--- config.mk ---
export PLATFORM = ihp-sg13g2
export DESIGN_NAME = freq_gen
export DESIGN_NICKNAME = d
export VERILOG_FILES = /design/src/rtl/freq_gen.sv
export SDC_FILE = /design/constraint.sdc
export NUM_CORES = 1
export LEC_CHECK = 0
export BUFFER_PORTS_ARGS = -buffer_cell sg13g2_buf_4
export CAP_MARGIN = 20
export CORE_UTILIZATION = 30
export CTS_CLUSTER_DIAMETER = 40
export CTS_CLUSTER_SIZE = 6
export DETAILED_ROUTE_END_ITERATION = 12
export HOLD_SLACK_MARGIN = 0.15
export PLACE_DENSITY = 0.53
export SLEW_MARGIN = 20
export SYNTH_ARGS = -nofsm -noshare
export SYNTH_HDL_FRONTEND = slang
export SYNTH_SLANG_ARGS = --single-unit
--- constraint.sdc ---
create_clock -name clock -period 1.8 [get_ports clock]
set_input_delay 0.36 -clock clock [delete_from_list [all_inputs] [get_ports clock]]
set_output_delay 0.36 -clock clock [all_outputs]
set_load 0.01 [all_outputs]
--- src/rtl/freq_gen.sv ---
// Programmable square-wave generator: toggles signal_out every half_reg clocks,
// counts rising edges and optionally stops after a finite burst.
module freq_gen #(
    parameter int unsigned WIDTH        = 32,
    parameter int unsigned DEFAULT_HALF = 4
) (
    input  logic             clock,
    input  logic             reset,
    input  logic             load,
    input  logic [WIDTH-1:0] half_period,
    input  logic [WIDTH-1:0] burst_len,
    input  logic             start,
    input  logic             stop,
    output logic             signal_out,
    output logic             busy,
    output logic             done,
    output logic [WIDTH-1:0] edges_sent
);

    typedef enum logic [0:0] {
        StIdle,
        StRun
    } state_e;

    localparam logic [WIDTH-1:0] HalfInit = WIDTH'(DEFAULT_HALF);
    localparam logic [WIDTH-1:0] One      = WIDTH'(1);
    localparam logic [WIDTH-1:0] EdgeMax  = '1;

    state_e           state_q, state_d;
    logic [WIDTH-1:0] half_q, half_d;
    logic [WIDTH-1:0] burst_q, burst_d;
    logic [WIDTH-1:0] phase_q, phase_d;
    logic [WIDTH-1:0] edges_q, edges_d;
    logic             sig_q, sig_d;
    logic             done_q, done_d;

    logic [WIDTH-1:0] load_half;
    logic [WIDTH-1:0] run_half;

    // A zero half-period would never toggle; clamp it to one cycle.
    assign load_half = (half_period == '0) ? One : half_period;
    // A load coinciding with start governs the run it launches.
    assign run_half  = load ? load_half : half_q;

    always_comb begin
        state_d = state_q;
        half_d  = half_q;
        burst_d = burst_q;
        phase_d = phase_q;
        edges_d = edges_q;
        sig_d   = sig_q;
        done_d  = 1'b0;

        unique case (state_q)
            StIdle: begin
                if (load) begin
                    half_d  = load_half;
                    burst_d = burst_len;
                end
                if (start && !stop) begin
                    state_d = StRun;
                    edges_d = '0;
                    phase_d = run_half - One;
                    sig_d   = 1'b0;
                end
            end

            StRun: begin
                if (stop) begin
                    state_d = StIdle;
                    sig_d   = 1'b0;
                end else if (phase_q != '0) begin
                    phase_d = phase_q - One;
                end else begin
                    sig_d   = ~sig_q;
                    phase_d = half_q - One;
                    if (!sig_q) begin
                        if (edges_q != EdgeMax) begin
                            edges_d = edges_q + One;
                        end
                    end else if ((burst_q != '0) && (edges_q == burst_q)) begin
                        state_d = StIdle;
                        done_d  = 1'b1;
                    end
                end
            end

            default: begin
                state_d = StIdle;
                sig_d   = 1'b0;
            end
        endcase
    end

    always_ff @(posedge clock or negedge reset) begin
        if (!reset) begin
            state_q <= StIdle;
            half_q  <= HalfInit;
            burst_q <= '0;
            phase_q <= '0;
            edges_q <= '0;
            sig_q   <= 1'b0;
            done_q  <= 1'b0;
        end else begin
            state_q <= state_d;
            half_q  <= half_d;
            burst_q <= burst_d;
            phase_q <= phase_d;
            edges_q <= edges_d;
            sig_q   <= sig_d;
            done_q  <= done_d;
        end
    end

    assign signal_out = sig_q;
    assign busy       = (state_q == StRun);
    assign done       = done_q;
    assign edges_sent = edges_q;

endmodule

-- Word level (Yosys, flattened, before mapping)
Index checks and enable logic that the tools add are counted.
- logic and storage cells: 58
- memories: 0
- bits in latches: 0
- bits in read-only memories: 0
- flip-flop bits (word level): 131
- output and inout bits: 35
- bits in writable memories: 0
- shift operators: 0
- bitwise operators: 2
- multiplexer cells: 27
- reductions and logical operators: 10
- divide/modulo/power cells: 0
- equal/unequal tests: 8
- order comparisons: 0
- add/sub/neg operators: 4
- $mul: 0
- operators with widths (cell ; count):
    32-bit 2-to-1 mux ; 10
    32-bit case mux with 2 select lines ; 2
    32-bit by 1-bit subtractor with 32-bit output, second input constant ; 3
    32-bit nonzero test ; 2
    32-bit by 1-bit adder with 32-bit output, second input constant ; 1
    32-bit equality test ; 1
    32-bit zero test ; 1
    32-bit != test, second input constant ; 1
    1-bit 2-to-1 mux ; 13
    2-bit != test, second input constant ; 4
    2-bit AND reduction ; 3
    5-bit AND reduction ; 1
    1-bit case mux with 2 select lines ; 2
    3-bit != test, second input constant ; 1
    1-bit logical AND ; 2
    2-bit by 1-bit != test with 1-bit output, second input constant ; 1
    1-bit inverter ; 2
    1-bit zero test ; 1

-- Depth between registers and ports, before layout
Gate-level depths: netlist of run 1.
- depth in word-level cells: 7
- depth in mapped cells: 13
- depth with buffers taken out: 8

-- Worst setup path before layout of run 1
Ideal clock, no wire load.
- path kind: input port to flip-flop
- from: in load
- to: reg phase_q[17]
- setup slack: -0.032 ns
- setup time: 0.128 ns
- cell stages on the path: 11
- arrival: 1.704 ns
- cells stage by stage: buf_16 buf_8 mux2_1 o21ai_1 nand4_1 nor4_1 nand4_1 buf_4 nor3_1 mux2_1 o21ai_1
- cells in the longest elaborated chain, start to end: 4
- RTL lines (item ; RTL line ; text):
    start, declared ; 9 ; input logic load,
    32-bit 2-to-1 mux ; -- ;
    32-bit by 1-bit subtractor with 32-bit output ; 63 ; phase_d = run_half - One;
    32-bit 2-to-1 mux ; 60 ; if (start && !stop) begin
    32-bit case mux with 2 select lines ; 54 ; unique case (state_q)
    end signal, assigned ; 108 ; phase_q <= phase_d;
    end, declared ; 32 ; logic [WIDTH-1:0] phase_q, phase_d;
Every way passes these cells. The select of a mux whose other input is x is not followed.
A chain may end at the register's enable or synchronous reset.

-- Final worst setup path of run 1
- from: reg state_q (netlist: busy)
- to: reg phase_q[30]
- cells in the longest elaborated chain, start to end: 3
- elaborated cells on any way between the ends: 5
- RTL lines (item ; RTL line ; text):
    start, declared ; 29 ; state_e state_q, state_d;
    start signal, assigned ; 97 ; state_q <= StIdle;
    start signal, assigned ; 105 ; state_q <= state_d;
    1-bit inverter (no source line) ; -- ;
    2-bit != test (no source line) ; -- ;
    2-bit AND reduction (no source line) ; -- ;
Parallel ways exist; a longest one is shown, timed or not.

==> results of run 1 <==
==> area by class of cell <==
type	count	area [um2]
Clock buffer	49	1500
Clock inverter	3	16.3
Fill cell	2837	26700
Inverter	25	142
Multi-Input combinational cell	605	7220
Sequential cell	131	6440
Timing Repair Buffer	429	4670
==> repair_timing <==
item | 4_1_cts | 5_1_grt
setup buffers | 7 | 38
endpoints found under the setup margin | 45 | 64
hold buffers | 0 | 23
gates resized for setup | 19 | 87
hold endpoints to repair | 0 | 23
pin swaps | 7 | 53
==> worst min path at each step <==
stage                        startpoint          end  slack [ns]  cells past startpoint
after floorplan             phase_q[10]  phase_q[10]        0.27                      2
after global placement      phase_q[10]  phase_q[10]        0.30                      2
after detailed placement    phase_q[12]  phase_q[12]        0.30                      2
after CTS                  burst_len[8]   burst_q[8]        0.15                      2
after global routing      burst_len[17]  burst_q[17]        0.15                      2
final                     burst_len[17]  burst_q[17]        0.18                      2
==> cell usage after synthesis (20+ instances only) <==
| cell type | n |
|---|---|
| sg13g2_nor2_1 | 56 |
| sg13g2_nand3_1 | 27 |
| sg13g2_o21ai_1 | 45 |
| sg13g2_buf_1 | 38 |
| sg13g2_and2_1 | 26 |
| sg13g2_a21oi_1 | 41 |
| sg13g2_nand4_1 | 29 |
| sg13g2_nor3_1 | 20 |
| sg13g2_dfrbpq_1 | 131 |
| sg13g2_nand2_1 | 59 |
| sg13g2_mux2_1 | 89 |
| sg13g2_nor4_1 | 40 |
| sg13g2_inv_1 | 24 |
| sg13g2_xor2_1 | 65 |
==> worst max-delay path, cell delays in order (launching register included) <==
cell and delay [ns]:
sg13g2_dfrbpq_2 0.23, sg13g2_buf_2 0.11, sg13g2_buf_8 0.08, sg13g2_and2_1 0.08
sg13g2_a21oi_2 0.07, sg13g2_nand4_1 0.15, sg13g2_nor4_2 0.17, sg13g2_nand4_1 0.13
sg13g2_buf_2 0.13, sg13g2_buf_8 0.09, sg13g2_nor4_2 0.14, sg13g2_buf_2 0.14
sg13g2_nand3b_1 0.08, sg13g2_nand4_1 0.08
==> cells by family (layout without fill, tap and decap cells) <==
| family | after synthesis | after routing | share of synthesized area [%] |
|---|---|---|---|
| AO/OA/AOI/OAI | 120 | 120 | 8.59 |
| XOR/XNOR | 80 | 80 | 8.18 |
| buffers and inverters | 87 | 506 | 5.50 |
| flip-flops | 131 | 131 | 45.2 |
| multiplexers | 91 | 91 | 11.7 |
| AND/OR/NAND/NOR | 314 | 314 | 20.9 |
==> routing by layer <==
layer	vias up	routed length, um
Metal1	3852	-
Metal2	3461	19200
Metal3	177	15800
Metal4	0	1520
Metal5	-	0
==> registers in the layout, summed over array words and instances, names as in the netlist <==
signal,count
half_q,32
signal_out,1
burst_q,32
edges_sent,32
phase_q,32
done,1
busy,1
==> where the power goes <==
group / switching [mW] / internal (mW)
Clock: 1.14 / 2.64
Sequential: 0.238 / 4.48
Combinational: 0.751 / 0.831
Total: 2.13 / 7.95
==> per-stage QoR <==
| stage | power (mW) | cells | util (%) | hold slack, ns | setup WS, ns |
|---|---|---|---|---|---|
| final | 10.1 | 1242 | 42.8 | 0.182 | -0.000165 |
| after detailed placement | 6.20 | 1128 | 36.9 | 0.305 | -0.431 |
| after floorplan | 5.52 | 823 | - | 0.271 | 0.0138 |
| after global routing | 10.5 | 1242 | 42.8 | 0.152 | -0.103 |
| after CTS | 10.0 | 1187 | 40.5 | 0.150 | 0.000235 |
| after global placement | 6.19 | 1128 | 36.9 | 0.301 | -0.351 |
==> impl_results.html, run 1 <==
<table>
<tr><th>Metric</th><th>Value</th></tr>
<tr><th colspan="2">Worst setup path</th></tr>
<tr><td>Critical register-to-register path endpoint</td><td>phase_q[30]</td></tr>
<tr><td>Internal reg-to-reg setup slack</td><td>-0.0002 ns</td></tr>
<tr><td>Worst setup endpoint</td><td>phase_q[30]</td></tr>
<tr><td>Beginning of the worst register-to-register path</td><td>busy</td></tr>
<tr><td>Startpoint of the worst setup timing path</td><td>busy</td></tr>
<tr><td>Worst EP required</td><td>2.03 ns</td></tr>
<tr><td>Crit-path max FO</td><td>7</td></tr>
<tr><td>Startpoint type of the worst setup path</td><td>flip-flop</td></tr>
<tr><td>Critical path start-end classification</td><td>reg -&gt; reg</td></tr>
<tr><td>R2R depth</td><td>13</td></tr>
<tr><td>Data arrival, critical path</td><td>2.03 ns</td></tr>
<tr><td>Worst Setup End Kind</td><td>flip-flop</td></tr>
<tr><th colspan="2">Synth</th></tr>
<tr><td>Register bit count reported by yosys</td><td>131</td></tr>
<tr><td>Count of yosys warnings during synthesis</td><td>1</td></tr>
<tr><td>Part of the Yosys area used for sequential elements</td><td>45.2%</td></tr>
<tr><td>Distinct cells, synth</td><td>36</td></tr>
<tr><td>Post-Syn Area</td><td>14200 um2</td></tr>
<tr><td>Share of the synthesized area in the top cell type</td><td>45.2%</td></tr>
<tr><td>Dominant synthesized flop cell</td><td>sg13g2_dfrbpq_1</td></tr>
<tr><td>Average cell area after synthesis</td><td>17.2 um2</td></tr>
<tr><td>Post-synth net total</td><td>892</td></tr>
<tr><td>Most area-hungry cell type in the Yosys netlist</td><td>sg13g2_dfrbpq_1</td></tr>
<tr><td>Main area contributors after synthesis</td><td>sg13g2_dfrbpq_1 45%, sg13g2_mux2_1 11%, sg13g2_xor2_1 6.6%, sg13g2_nor4_1 3.1%, sg13g2_nand2_1 3.0%</td></tr>
<tr><td>Instance count of the mapped netlist</td><td>823</td></tr>
<tr><th colspan="2">Timing</th></tr>
<tr><td>Max-fanout violation count</td><td>1</td></tr>
<tr><td>RSZ-0062 raised after global routing</td><td>true</td></tr>
<tr><td>Final count of negative-setup-slack endpoints</td><td>1</td></tr>
<tr><td>Slew margin rel.</td><td>84.8%</td></tr>
<tr><td>Skew final</td><td>0.0130 ns</td></tr>
<tr><td>PnR worst setup slack</td><td>-0.000165 ns</td></tr>
<tr><td>Number of hold violations in the final report</td><td>0</td></tr>
<tr><td>Share of the clock period used by the worst path after layout</td><td>100%</td></tr>
<tr><td>Measured slew at the worst slew-check pin</td><td>0.382 ns</td></tr>
<tr><td>Final min period</td><td>1.80 ns</td></tr>
<tr><td>Final count of pins violating max slew</td><td>0</td></tr>
<tr><td>Setup Total Neg Slack</td><td>-0.000165 ns</td></tr>
<tr><td>Maximum clock rate</td><td>0.556 GHz</td></tr>
<tr><th colspan="2">Min path</th></tr>
<tr><td>Path class of the lowest-slack min-delay path</td><td>in -&gt; reg</td></tr>
<tr><th colspan="2">Place</th></tr>
<tr><td>Detailed-placement wirelength estimate</td><td>28.9 mm</td></tr>
<tr><td>PortBufs</td><td>103</td></tr>
<tr><td>Cell Area, Placed</td><td>17300 um2</td></tr>
<tr><td>Weighted congestion reported at the end of routability-driven placement</td><td>0.521</td></tr>
<tr><th colspan="2">Pwr</th></tr>
<tr><td>IR drop worst, VDD</td><td>4.71 mV</td></tr>
<tr><td>Pleak</td><td>1820 nW</td></tr>
<tr><td>Power density cells</td><td>504 nW/um2</td></tr>
<tr><th colspan="2">GRT</th></tr>
<tr><td>Grt Metal4 use</td><td>0.183%</td></tr>
<tr><td>Overall Global Routing Usage</td><td>7.44%</td></tr>
<tr><td>Initial antenna violation count</td><td>0</td></tr>
<tr><td>Most utilized layer in the global route result</td><td>Metal2</td></tr>
<tr><td>Metal3 capacity usage during global routing</td><td>11.9%</td></tr>
<tr><td>Via count of the first global-routing pass</td><td>7735</td></tr>
<tr><td>Global-route wire length before repair</td><td>54.2 mm</td></tr>
<tr><td>Pin count of the biggest net entering global routing</td><td>17</td></tr>
<tr><td>GR Util Metal2</td><td>18.3%</td></tr>
<tr><td>GRT Residual Overflow</td><td>0</td></tr>
<tr><th colspan="2">Finish</th></tr>
<tr><td>Highest-count cells in the layout ignoring fill and taps</td><td>230 x sg13g2_buf_1, 116 x sg13g2_dfrbpq_1, 112 x sg13g2_buf_4, 89 x sg13g2_mux2_1, 65 x sg13g2_xor2_1</td></tr>
<tr><td>Area growth from synthesis to final layout</td><td>40.9%</td></tr>
<tr><td>Design area</td><td>20000 um2</td></tr>
<tr><td>Nets</td><td>1310</td></tr>
<tr><td>Commonest non-fill, non-tap cell in the layout</td><td>sg13g2_buf_1</td></tr>
<tr><td>Ant. Diodes</td><td>0</td></tr>
<tr><td>Fraction of layout instances using a drive strength above 1</td><td>23.5%</td></tr>
<tr><th colspan="2">Floorplan</th></tr>
<tr><td>Well Taps</td><td>0</td></tr>
<tr><td>Die width</td><td>253 um</td></tr>
<tr><td>Std-Cell Core Area</td><td>46700 um2</td></tr>
<tr><td>Die outline area</td><td>63800 um2</td></tr>
<tr><td>Count of standard-cell rows</td><td>57</td></tr>
<tr><td>Effective utilization at floorplan</td><td>30.4%</td></tr>
<tr><td>Top Ports</td><td>104</td></tr>
<tr><td>Die Y-Extent</td><td>253 um</td></tr>
<tr><th colspan="2">Clock tree</th></tr>
<tr><td>Clock latency reported for the late side of the worst-skew pair</td><td>0.38 ns</td></tr>
<tr><td>Clock transition time at the flip-flop clock pins of the worst setup and hold paths</td><td>0.03 ns</td></tr>
<tr><td>Root Buffer</td><td>sg13g2_buf_8</td></tr>
<tr><td>Clock H-tree levels</td><td>5</td></tr>
<tr><td>Clock sinks</td><td>131</td></tr>
<tr><td>CTS max path bufs</td><td>3</td></tr>
<tr><td>CTS tree</td><td>done</td></tr>
<tr><td>Clock buffers created by TritonCTS</td><td>49</td></tr>
<tr><th colspan="2">Outcome</th></tr>
<tr><td>Violated checks</td><td>fanout limit, setup timing</td></tr>
<tr><td>Status</td><td>finished with violations</td></tr>
<tr><th colspan="2">Detailed routing</th></tr>
<tr><td>Total iterations of the first detailed-routing run</td><td>4</td></tr>
<tr><td>Violation count after the first detailed-route iteration</td><td>398</td></tr>
<tr><td>DRT antenna net count</td><td>0</td></tr>
<tr><td>Total Wirelength</td><td>36.5 mm</td></tr>
<tr><td>Via-per-instance ratio</td><td>6.03</td></tr>
<tr><td>DRC violation count after routing</td><td>0</td></tr>
<tr><td>WL/cell</td><td>29.4 um</td></tr>
<tr><td>Via count</td><td>7490</td></tr>
<tr><th colspan="2">Flow run</th></tr>
<tr><td>Max capacitance violation total</td><td>0</td></tr>
</table>
No activity file was read; power rests on OpenSTA's default activity.
==> run 2, diff against run 1 <==
SKIP_CTS_REPAIR_TIMING = 1   (was unset)
==> run 2 against run 1 <==
Effect of this change:
- the run still ends with fanout limit, setup timing unresolved
- sequential share of layout area rose by 0.33 points
- worst setup slack got worse by 0.0071 ns
- flip-flop and latch count did not move
- die area did not move
- clock-buffer cell count did not move
- total power fell by 0.16%
- routed wire length fell by 0.26%
- clock power barely moved
- non-clock buffer count fell by 12
==> impl_results.html, run 2 (same netlist as run 1, synthesis figures left out) <==
<table>
<tr><th>Metric</th><th>Value</th></tr>
<tr><th colspan="2">Finish</th></tr>
<tr><td>Design area</td><td>19800 um2</td></tr>
<tr><td>Fraction of layout instances using a drive strength above 1</td><td>22.2%</td></tr>
<tr><td>Ant. Diodes</td><td>0</td></tr>
<tr><td>Area growth from synthesis to final layout</td><td>39.2%</td></tr>
<tr><td>Finished Layout Cells</td><td>1230</td></tr>
<tr><td>Nets</td><td>1298</td></tr>
<tr><td>Highest-count cells in the layout ignoring fill and taps</td><td>227 x sg13g2_buf_1, 121 x sg13g2_dfrbpq_1, 112 x sg13g2_buf_4, 89 x sg13g2_mux2_1, 65 x sg13g2_xor2_1</td></tr>
<tr><td>Commonest non-fill, non-tap cell in the layout</td><td>sg13g2_buf_1</td></tr>
<tr><th colspan="2">Worst setup path</th></tr>
<tr><td>Critical path start-end classification</td><td>reg -&gt; reg</td></tr>
<tr><td>Internal reg-to-reg setup slack</td><td>-0.007 ns</td></tr>
<tr><td>Worst-path cell chain</td><td>nor4_2, nand4_1, buf_2, buf_8, nor4_2, o21ai_1, nor4_2, buf_8, buf_1, nand2_1, xor2_1, nor2_1</td></tr>
<tr><td>Crit-path max FO</td><td>8</td></tr>
<tr><td>Critical Path Slowest Stage Cell</td><td>sg13g2_nor4_2</td></tr>
<tr><td>Worst Setup End Kind</td><td>flip-flop</td></tr>
<tr><td>Startpoint type of the worst setup path</td><td>flip-flop</td></tr>
<tr><td>Max incr delay on CP</td><td>0.23 ns</td></tr>
<tr><td>Worst EP required</td><td>2.05 ns</td></tr>
<tr><td>CP dominant cell by count</td><td>sg13g2_nor4_2</td></tr>
<tr><td>Data arrival, critical path</td><td>2.06 ns</td></tr>
<tr><th colspan="2">Timing</th></tr>
<tr><td>Final count of negative-setup-slack endpoints</td><td>3</td></tr>
<tr><td>Maximum clock rate</td><td>0.553 GHz</td></tr>
<tr><td>Skew final</td><td>0.0156 ns</td></tr>
<tr><td>PnR worst setup slack</td><td>-0.00731 ns</td></tr>
<tr><td>Final min period</td><td>1.81 ns</td></tr>
<tr><td>Max-fanout violation count</td><td>1</td></tr>
<tr><td>Measured slew at the worst slew-check pin</td><td>0.396 ns</td></tr>
<tr><td>Slew margin rel.</td><td>84.2%</td></tr>
<tr><td>Number of hold violations in the final report</td><td>0</td></tr>
<tr><td>RSZ-0062 raised after global routing</td><td>true</td></tr>
<tr><td>Final count of pins violating max slew</td><td>0</td></tr>
<tr><td>Share of the clock period used by the worst path after layout</td><td>100%</td></tr>
<tr><th colspan="2">Pwr</th></tr>
<tr><td>IR drop worst, VDD</td><td>5.68 mV</td></tr>
<tr><td>Combinational share of power</td><td>15.7%</td></tr>
<tr><td>Sequential fraction of design power</td><td>46.8%</td></tr>
<tr><td>Fraction of power spent switching nets</td><td>21.0%</td></tr>
<tr><td>Pleak</td><td>1830 nW</td></tr>
<tr><td>Clk pwr share</td><td>37.5%</td></tr>
<tr><td>Power density cells</td><td>509 nW/um2</td></tr>
<tr><td>Switching power of the nets</td><td>2.12 mW</td></tr>
<tr><td>P_int</td><td>7.94 mW</td></tr>
<tr><th colspan="2">GRT</th></tr>
<tr><td>Pin count of the biggest net entering global routing</td><td>17</td></tr>
<tr><td>Initial antenna violation count</td><td>0</td></tr>
<tr><td>Via count of the first global-routing pass</td><td>7718</td></tr>
<tr><td>GRT Residual Overflow</td><td>0</td></tr>
<tr><td>Overall Global Routing Usage</td><td>7.41%</td></tr>
<tr><td>Global-route wire length before repair</td><td>54.0 mm</td></tr>
<tr><th colspan="2">Floorplan</th></tr>
<tr><td>Die outline area</td><td>63800 um2</td></tr>
<tr><td>Effective utilization at floorplan</td><td>30.4%</td></tr>
<tr><td>Die width</td><td>253 um</td></tr>
<tr><td>Well Taps</td><td>0</td></tr>
<tr><td>Top Ports</td><td>104</td></tr>
<tr><td>Count of standard-cell rows</td><td>57</td></tr>
<tr><td>Std-Cell Core Area</td><td>46700 um2</td></tr>
<tr><td>Die Y-Extent</td><td>253 um</td></tr>
<tr><th colspan="2">Clock tree</th></tr>
<tr><td>CTS max path bufs</td><td>3</td></tr>
<tr><td>Clock sinks</td><td>131</td></tr>
<tr><td>Clock buffers created by TritonCTS</td><td>49</td></tr>
<tr><td>Clock latency reported for the late side of the worst-skew pair</td><td>0.38 ns</td></tr>
<tr><td>CTS tree</td><td>done</td></tr>
<tr><td>Clock H-tree levels</td><td>5</td></tr>
<tr><td>Clock transition time at the flip-flop clock pins of the worst setup and hold paths</td><td>0.03 ns</td></tr>
<tr><td>Root Buffer</td><td>sg13g2_buf_8</td></tr>
<tr><th colspan="2">Detailed routing</th></tr>
<tr><td>Violation count after the first detailed-route iteration</td><td>409</td></tr>
<tr><td>DRC violation count after routing</td><td>0</td></tr>
<tr><td>Via count</td><td>7367</td></tr>
<tr><td>DRT antenna net count</td><td>0</td></tr>
<tr><td>Length of routed Metal4 wiring</td><td>1.18 mm</td></tr>
<tr><td>Total Wirelength</td><td>36.4 mm</td></tr>
<tr><td>WL/cell</td><td>29.6 um</td></tr>
<tr><td>Total iterations of the first detailed-routing run</td><td>5</td></tr>
<tr><td>Via-per-instance ratio</td><td>5.99</td></tr>
<tr><td>Wire length on Metal2</td><td>19.5 mm</td></tr>
<tr><td>Length of routed Metal3 wiring</td><td>15.7 mm</td></tr>
<tr><th colspan="2">Place</th></tr>
<tr><td>Placed Cells incl. Taps</td><td>1128</td></tr>
<tr><td>Weighted congestion reported at the end of routability-driven placement</td><td>0.521</td></tr>
<tr><td>Cell Area, Placed</td><td>17300 um2</td></tr>
<tr><td>PortBufs</td><td>103</td></tr>
<tr><td>Worst setup slack after placement</td><td>-0.431 ns</td></tr>
<tr><td>Detailed-placement wirelength estimate</td><td>28.9 mm</td></tr>
<tr><th colspan="2">Min path</th></tr>
<tr><td>Path class of the lowest-slack min-delay path</td><td>in -&gt; reg</td></tr>
<tr><th colspan="2">Flow run</th></tr>
<tr><td>Max capacitance violation total</td><td>0</td></tr>
<tr><th colspan="2">Outcome</th></tr>
<tr><td>Violated checks</td><td>fanout limit, setup timing</td></tr>
<tr><td>Status</td><td>finished with violations</td></tr>
</table>
-- run 2: per-layer routing --
metal   up-vias  GRT usage [%]  part of all wire [%]
Metal5        -              0                  0.14
Metal3      137           11.9                    43
Metal1     3833              -                     -
Metal2     3391           18.2                    53
Metal4        6          0.183                   3.2
-- run 2: per-stage QoR --
stage / hold WS, ns / utilization, % / setup TNS (ns) / power [mW]
finish: 0.180 / 42.3 / -0.00850 / 10.1
floorplan: 0.271 / - / 0 / 5.52
global placement: 0.301 / 36.9 / -11.43 / 6.19
detailed placement: 0.305 / 36.9 / -12.67 / 6.20
CTS: 0.150 / 40.2 / -3.88 / 10.0
global route: 0.153 / 42.3 / -1.79 / 10.5
-- run 2: critical path: cells and delay by family (launching register included) --
| kind | cells | cell delay (ns) |
|---|---|---|
| compound gates | 1 | 0.11 |
| xor+xnor | 1 | 0.11 |
| flops | 1 | 0.19 |
| simple gates | 6 | 0.83 |
| buf+inv | 4 | 0.46 |
-- run 2: final cells by class --
class | count | area (um2)
Multi-Input combinational cell | 605 | 7180
Inverter | 25 | 142
Timing Repair Buffer | 417 | 4490
Clock inverter | 3 | 16.3
Fill cell | 2867 | 27000
Sequential cell | 131 | 6440
Clock buffer | 49 | 1500
-- run 2: worst paths after layout --
| path | end | from | depth (start not counted) |
|---|---|---|---|
| worst max-delay path | edges_sent[18] | phase_q[17] | 12 |
| worst min-delay path | burst_q[17] | burst_len[17] | 2 |
| worst max register to register | edges_sent[18] | phase_q[17] | 12 |
| worst min register to register | phase_q[10] | phase_q[10] | 2 |
| max in group asynchronous | edges_sent[21] | reset | 3 |
| min in group asynchronous | burst_q[6] | reset | 1 |
-- run 2: power groups by stage --
stage	logic (mW)	registers, mW	clock network (mW)
global route	1.74	4.75	3.96
finish	1.58	4.71	3.77
detailed placement	1.48	4.72	0
CTS	1.49	4.69	3.82
floorplan	0.873	4.65	0
global placement	1.48	4.72	0
==> run 3, diff against run 2 <==
CTS_CLUSTER_DIAMETER = 60   (was 40)
SETUP_SLACK_MARGIN = 0.15   (was unset)
==> run 3 against run 2 <==
Effect of this change:
- clock skew decreased by 0.0098 ns
- the run still ends with fanout limit, setup timing unresolved
- largest cell class unchanged
- via count fell by 1.1%
- non-clock buffer count down 13
- first-iteration DRC count down 25%
- die area did not move
- routed wire length decreased by 1.3%
- global-route usage down 0.12 points
- highest routed layer unchanged
- final cell count down 1.1%
- critical endpoint is now phase_q[25]
==> impl_results.html, run 3 (same netlist as run 1, synthesis figures left out) <==
<table>
<tr><th>Metric</th><th>Value</th></tr>
<tr><th colspan="2">Outcome</th></tr>
<tr><td>Status</td><td>finished with violations</td></tr>
<tr><td>Violated checks</td><td>fanout limit, setup timing</td></tr>
<tr><th colspan="2">Min path</th></tr>
<tr><td>Path class of the lowest-slack min-delay path</td><td>in -&gt; reg</td></tr>
<tr><th colspan="2">Worst setup path</th></tr>
<tr><td>Worst-path cell chain</td><td>nor4_2, buf_2, nand4_1, buf_4, buf_8, buf_8, nor3_2, buf_8, a21oi_2, buf_1, and3_1, buf_1, and4_1, mux2_1, or3_1</td></tr>
<tr><td>CP dominant cell by count</td><td>sg13g2_buf_8</td></tr>
<tr><td>R2R depth</td><td>15</td></tr>
<tr><td>Critical Path Slowest Stage Cell</td><td>sg13g2_dfrbpq_2</td></tr>
<tr><td>Critical register-to-register path endpoint</td><td>phase_q[25]</td></tr>
<tr><td>Max incr delay on CP</td><td>0.19 ns</td></tr>
<tr><td>Worst setup endpoint</td><td>phase_q[25]</td></tr>
<tr><td>Worst EP required</td><td>2.05 ns</td></tr>
<tr><td>Critical path's top delay family</td><td>simple AND/OR/NAND/NOR gates</td></tr>
<tr><td>Data arrival, critical path</td><td>2.10 ns</td></tr>
<tr><td>Logic depth of the worst path, buffers included</td><td>15</td></tr>
<tr><td>Beginning of the worst register-to-register path</td><td>phase_q[17]</td></tr>
<tr><td>Internal reg-to-reg setup slack</td><td>-0.06 ns</td></tr>
<tr><td>Crit-path max FO</td><td>4</td></tr>
<tr><td>Number of buffers and inverters on the critical path</td><td>7</td></tr>
<tr><td>Critical path start-end classification</td><td>reg -&gt; reg</td></tr>
<tr><td>Startpoint of the worst setup timing path</td><td>phase_q[17]</td></tr>
<tr><td>Startpoint type of the worst setup path</td><td>flip-flop</td></tr>
<tr><td>Worst Setup End Kind</td><td>flip-flop</td></tr>
<tr><th colspan="2">Floorplan</th></tr>
<tr><td>Die Y-Extent</td><td>253 um</td></tr>
<tr><td>Std-Cell Core Area</td><td>46700 um2</td></tr>
<tr><td>Top Ports</td><td>104</td></tr>
<tr><td>Effective utilization at floorplan</td><td>30.4%</td></tr>
<tr><td>Die outline area</td><td>63800 um2</td></tr>
<tr><td>Well Taps</td><td>0</td></tr>
<tr><td>Die width</td><td>253 um</td></tr>
<tr><td>Count of standard-cell rows</td><td>57</td></tr>
<tr><th colspan="2">Timing</th></tr>
<tr><td>Max-fanout violation count</td><td>1</td></tr>
<tr><td>Slew margin rel.</td><td>82.5%</td></tr>
<tr><td>Maximum clock rate</td><td>0.539 GHz</td></tr>
<tr><td>Measured slew at the worst slew-check pin</td><td>0.440 ns</td></tr>
<tr><td>Final min period</td><td>1.86 ns</td></tr>
<tr><td>Hold slack</td><td>0.183 ns</td></tr>
<tr><td>PnR worst setup slack</td><td>-0.0552 ns</td></tr>
<tr><td>RSZ-0062 raised after global routing</td><td>true</td></tr>
<tr><td>Final count of pins violating max slew</td><td>0</td></tr>
<tr><td>Share of the clock period used by the worst path after layout</td><td>103%</td></tr>
<tr><td>Skew final</td><td>0.00577 ns</td></tr>
<tr><td>Final count of negative-setup-slack endpoints</td><td>11</td></tr>
<tr><td>Number of hold violations in the final report</td><td>0</td></tr>
<tr><th colspan="2">Finish</th></tr>
<tr><td>Ant. Diodes</td><td>0</td></tr>
<tr><td>Fraction of layout instances using a drive strength above 1</td><td>24.4%</td></tr>
<tr><td>Nets</td><td>1285</td></tr>
<tr><td>Highest-count cells in the layout ignoring fill and taps</td><td>217 x sg13g2_buf_1, 128 x sg13g2_dfrbpq_1, 115 x sg13g2_buf_4, 89 x sg13g2_mux2_1, 65 x sg13g2_xor2_1</td></tr>
<tr><td>Area growth from synthesis to final layout</td><td>39.9%</td></tr>
<tr><td>Commonest non-fill, non-tap cell in the layout</td><td>sg13g2_buf_1</td></tr>
<tr><td>Finished Layout Cells</td><td>1217</td></tr>
<tr><th colspan="2">Flow run</th></tr>
<tr><td>Max capacitance violation total</td><td>0</td></tr>
<tr><th colspan="2">GRT</th></tr>
<tr><td>GRT Residual Overflow</td><td>0</td></tr>
<tr><td>Overall Global Routing Usage</td><td>7.28%</td></tr>
<tr><td>Pin count of the biggest net entering global routing</td><td>17</td></tr>
<tr><td>Via count of the first global-routing pass</td><td>7696</td></tr>
<tr><td>Global-route wire length before repair</td><td>53.7 mm</td></tr>
<tr><td>Initial antenna violation count</td><td>0</td></tr>
<tr><th colspan="2">Place</th></tr>
<tr><td>Placed Cells incl. Taps</td><td>1118</td></tr>
<tr><td>Weighted congestion reported at the end of routability-driven placement</td><td>0.527</td></tr>
<tr><td>Detailed-placement wirelength estimate</td><td>28.5 mm</td></tr>
<tr><td>PortBufs</td><td>103</td></tr>
<tr><td>Worst setup slack after placement</td><td>-0.397 ns</td></tr>
<tr><th colspan="2">Detailed routing</th></tr>
<tr><td>Total Wirelength</td><td>35.9 mm</td></tr>
<tr><td>Via-per-instance ratio</td><td>5.99</td></tr>
<tr><td>Violation count after the first detailed-route iteration</td><td>306</td></tr>
<tr><td>Total iterations of the first detailed-routing run</td><td>4</td></tr>
<tr><td>Via count</td><td>7289</td></tr>
<tr><td>DRT antenna net count</td><td>0</td></tr>
<tr><td>WL/cell</td><td>29.5 um</td></tr>
<tr><td>DRC violation count after routing</td><td>0</td></tr>
<tr><th colspan="2">Clock tree</th></tr>
<tr><td>Clock sinks</td><td>131</td></tr>
<tr><td>Clock transition time at the flip-flop clock pins of the worst setup and hold paths</td><td>0.03 ns</td></tr>
<tr><td>CTS max path bufs</td><td>3</td></tr>
<tr><td>Root Buffer</td><td>sg13g2_buf_8</td></tr>
<tr><td>CTS tree</td><td>done</td></tr>
<tr><td>Clock latency reported for the late side of the worst-skew pair</td><td>0.37 ns</td></tr>
<tr><td>Clock H-tree levels</td><td>5</td></tr>
<tr><td>Clock buffers created by TritonCTS</td><td>49</td></tr>
<tr><th colspan="2">Pwr</th></tr>
<tr><td>IR drop worst, VDD</td><td>6.06 mV</td></tr>
<tr><td>Pleak</td><td>1820 nW</td></tr>
<tr><td>Power density cells</td><td>507 nW/um2</td></tr>
</table>
run 3: cell types whose count changed in the layout (fill, tap and decap cells not counted), moves of 7 or more:
cell / delta
sg13g2_dlygate4sd3_1: -17
sg13g2_dfrbpq_2: -7
sg13g2_buf_8: +7
sg13g2_dfrbpq_1: +7
sg13g2_buf_1: -10
run 3: power breakdown:
part           internal [mW]  total [mW]  switching, mW
clock network           2.64        3.75           1.12
registers               4.47        4.71          0.241
logic                  0.843        1.60          0.755
run 3: metal layers:
metal	vias up	track usage [%]	routed length, um
Metal5	-	0	17
Metal4	4	0.0541	1000
Metal3	161	12.1	15900
Metal2	3321	17.5	19000
Metal1	3803	-	-
run 3: stage by stage:
stage	util, %	power, mW	cell area [um2]	TNS (ns)
after global placement	36.9	6.21	17300	-7.74
after floorplan	-	5.53	14300	0
after global routing	42.5	10.4	19900	-5.57
after detailed placement	36.9	6.21	17300	-9.05
after CTS	40.2	9.97	18800	-2.04
final	42.5	10.1	19900	-0.0994
run 3: cell type report:
type	instances	area, um2
fillers	2887	26900
multi-input cells	605	7280
flip-flops and latches	131	6420
repair buffers	404	4490
clock buffers	49	1500
inverters	25	140
clock inverters	3	16.3
run 3: how the worst min path moves through the flow:
stage,startpoint,endpoint,slack [ns],depth (start not counted)
2_1_floorplan,phase_q[10],phase_q[10],0.27,2
3_3_place_gp,phase_q[23],phase_q[23],0.30,2
3_5_place_dp,phase_q[21],phase_q[21],0.30,2
4_1_cts,burst_len[24],burst_q[24],0.16,2
5_1_grt,burst_len[10],burst_q[10],0.15,2
6_report,burst_len[13],burst_q[13],0.18,2
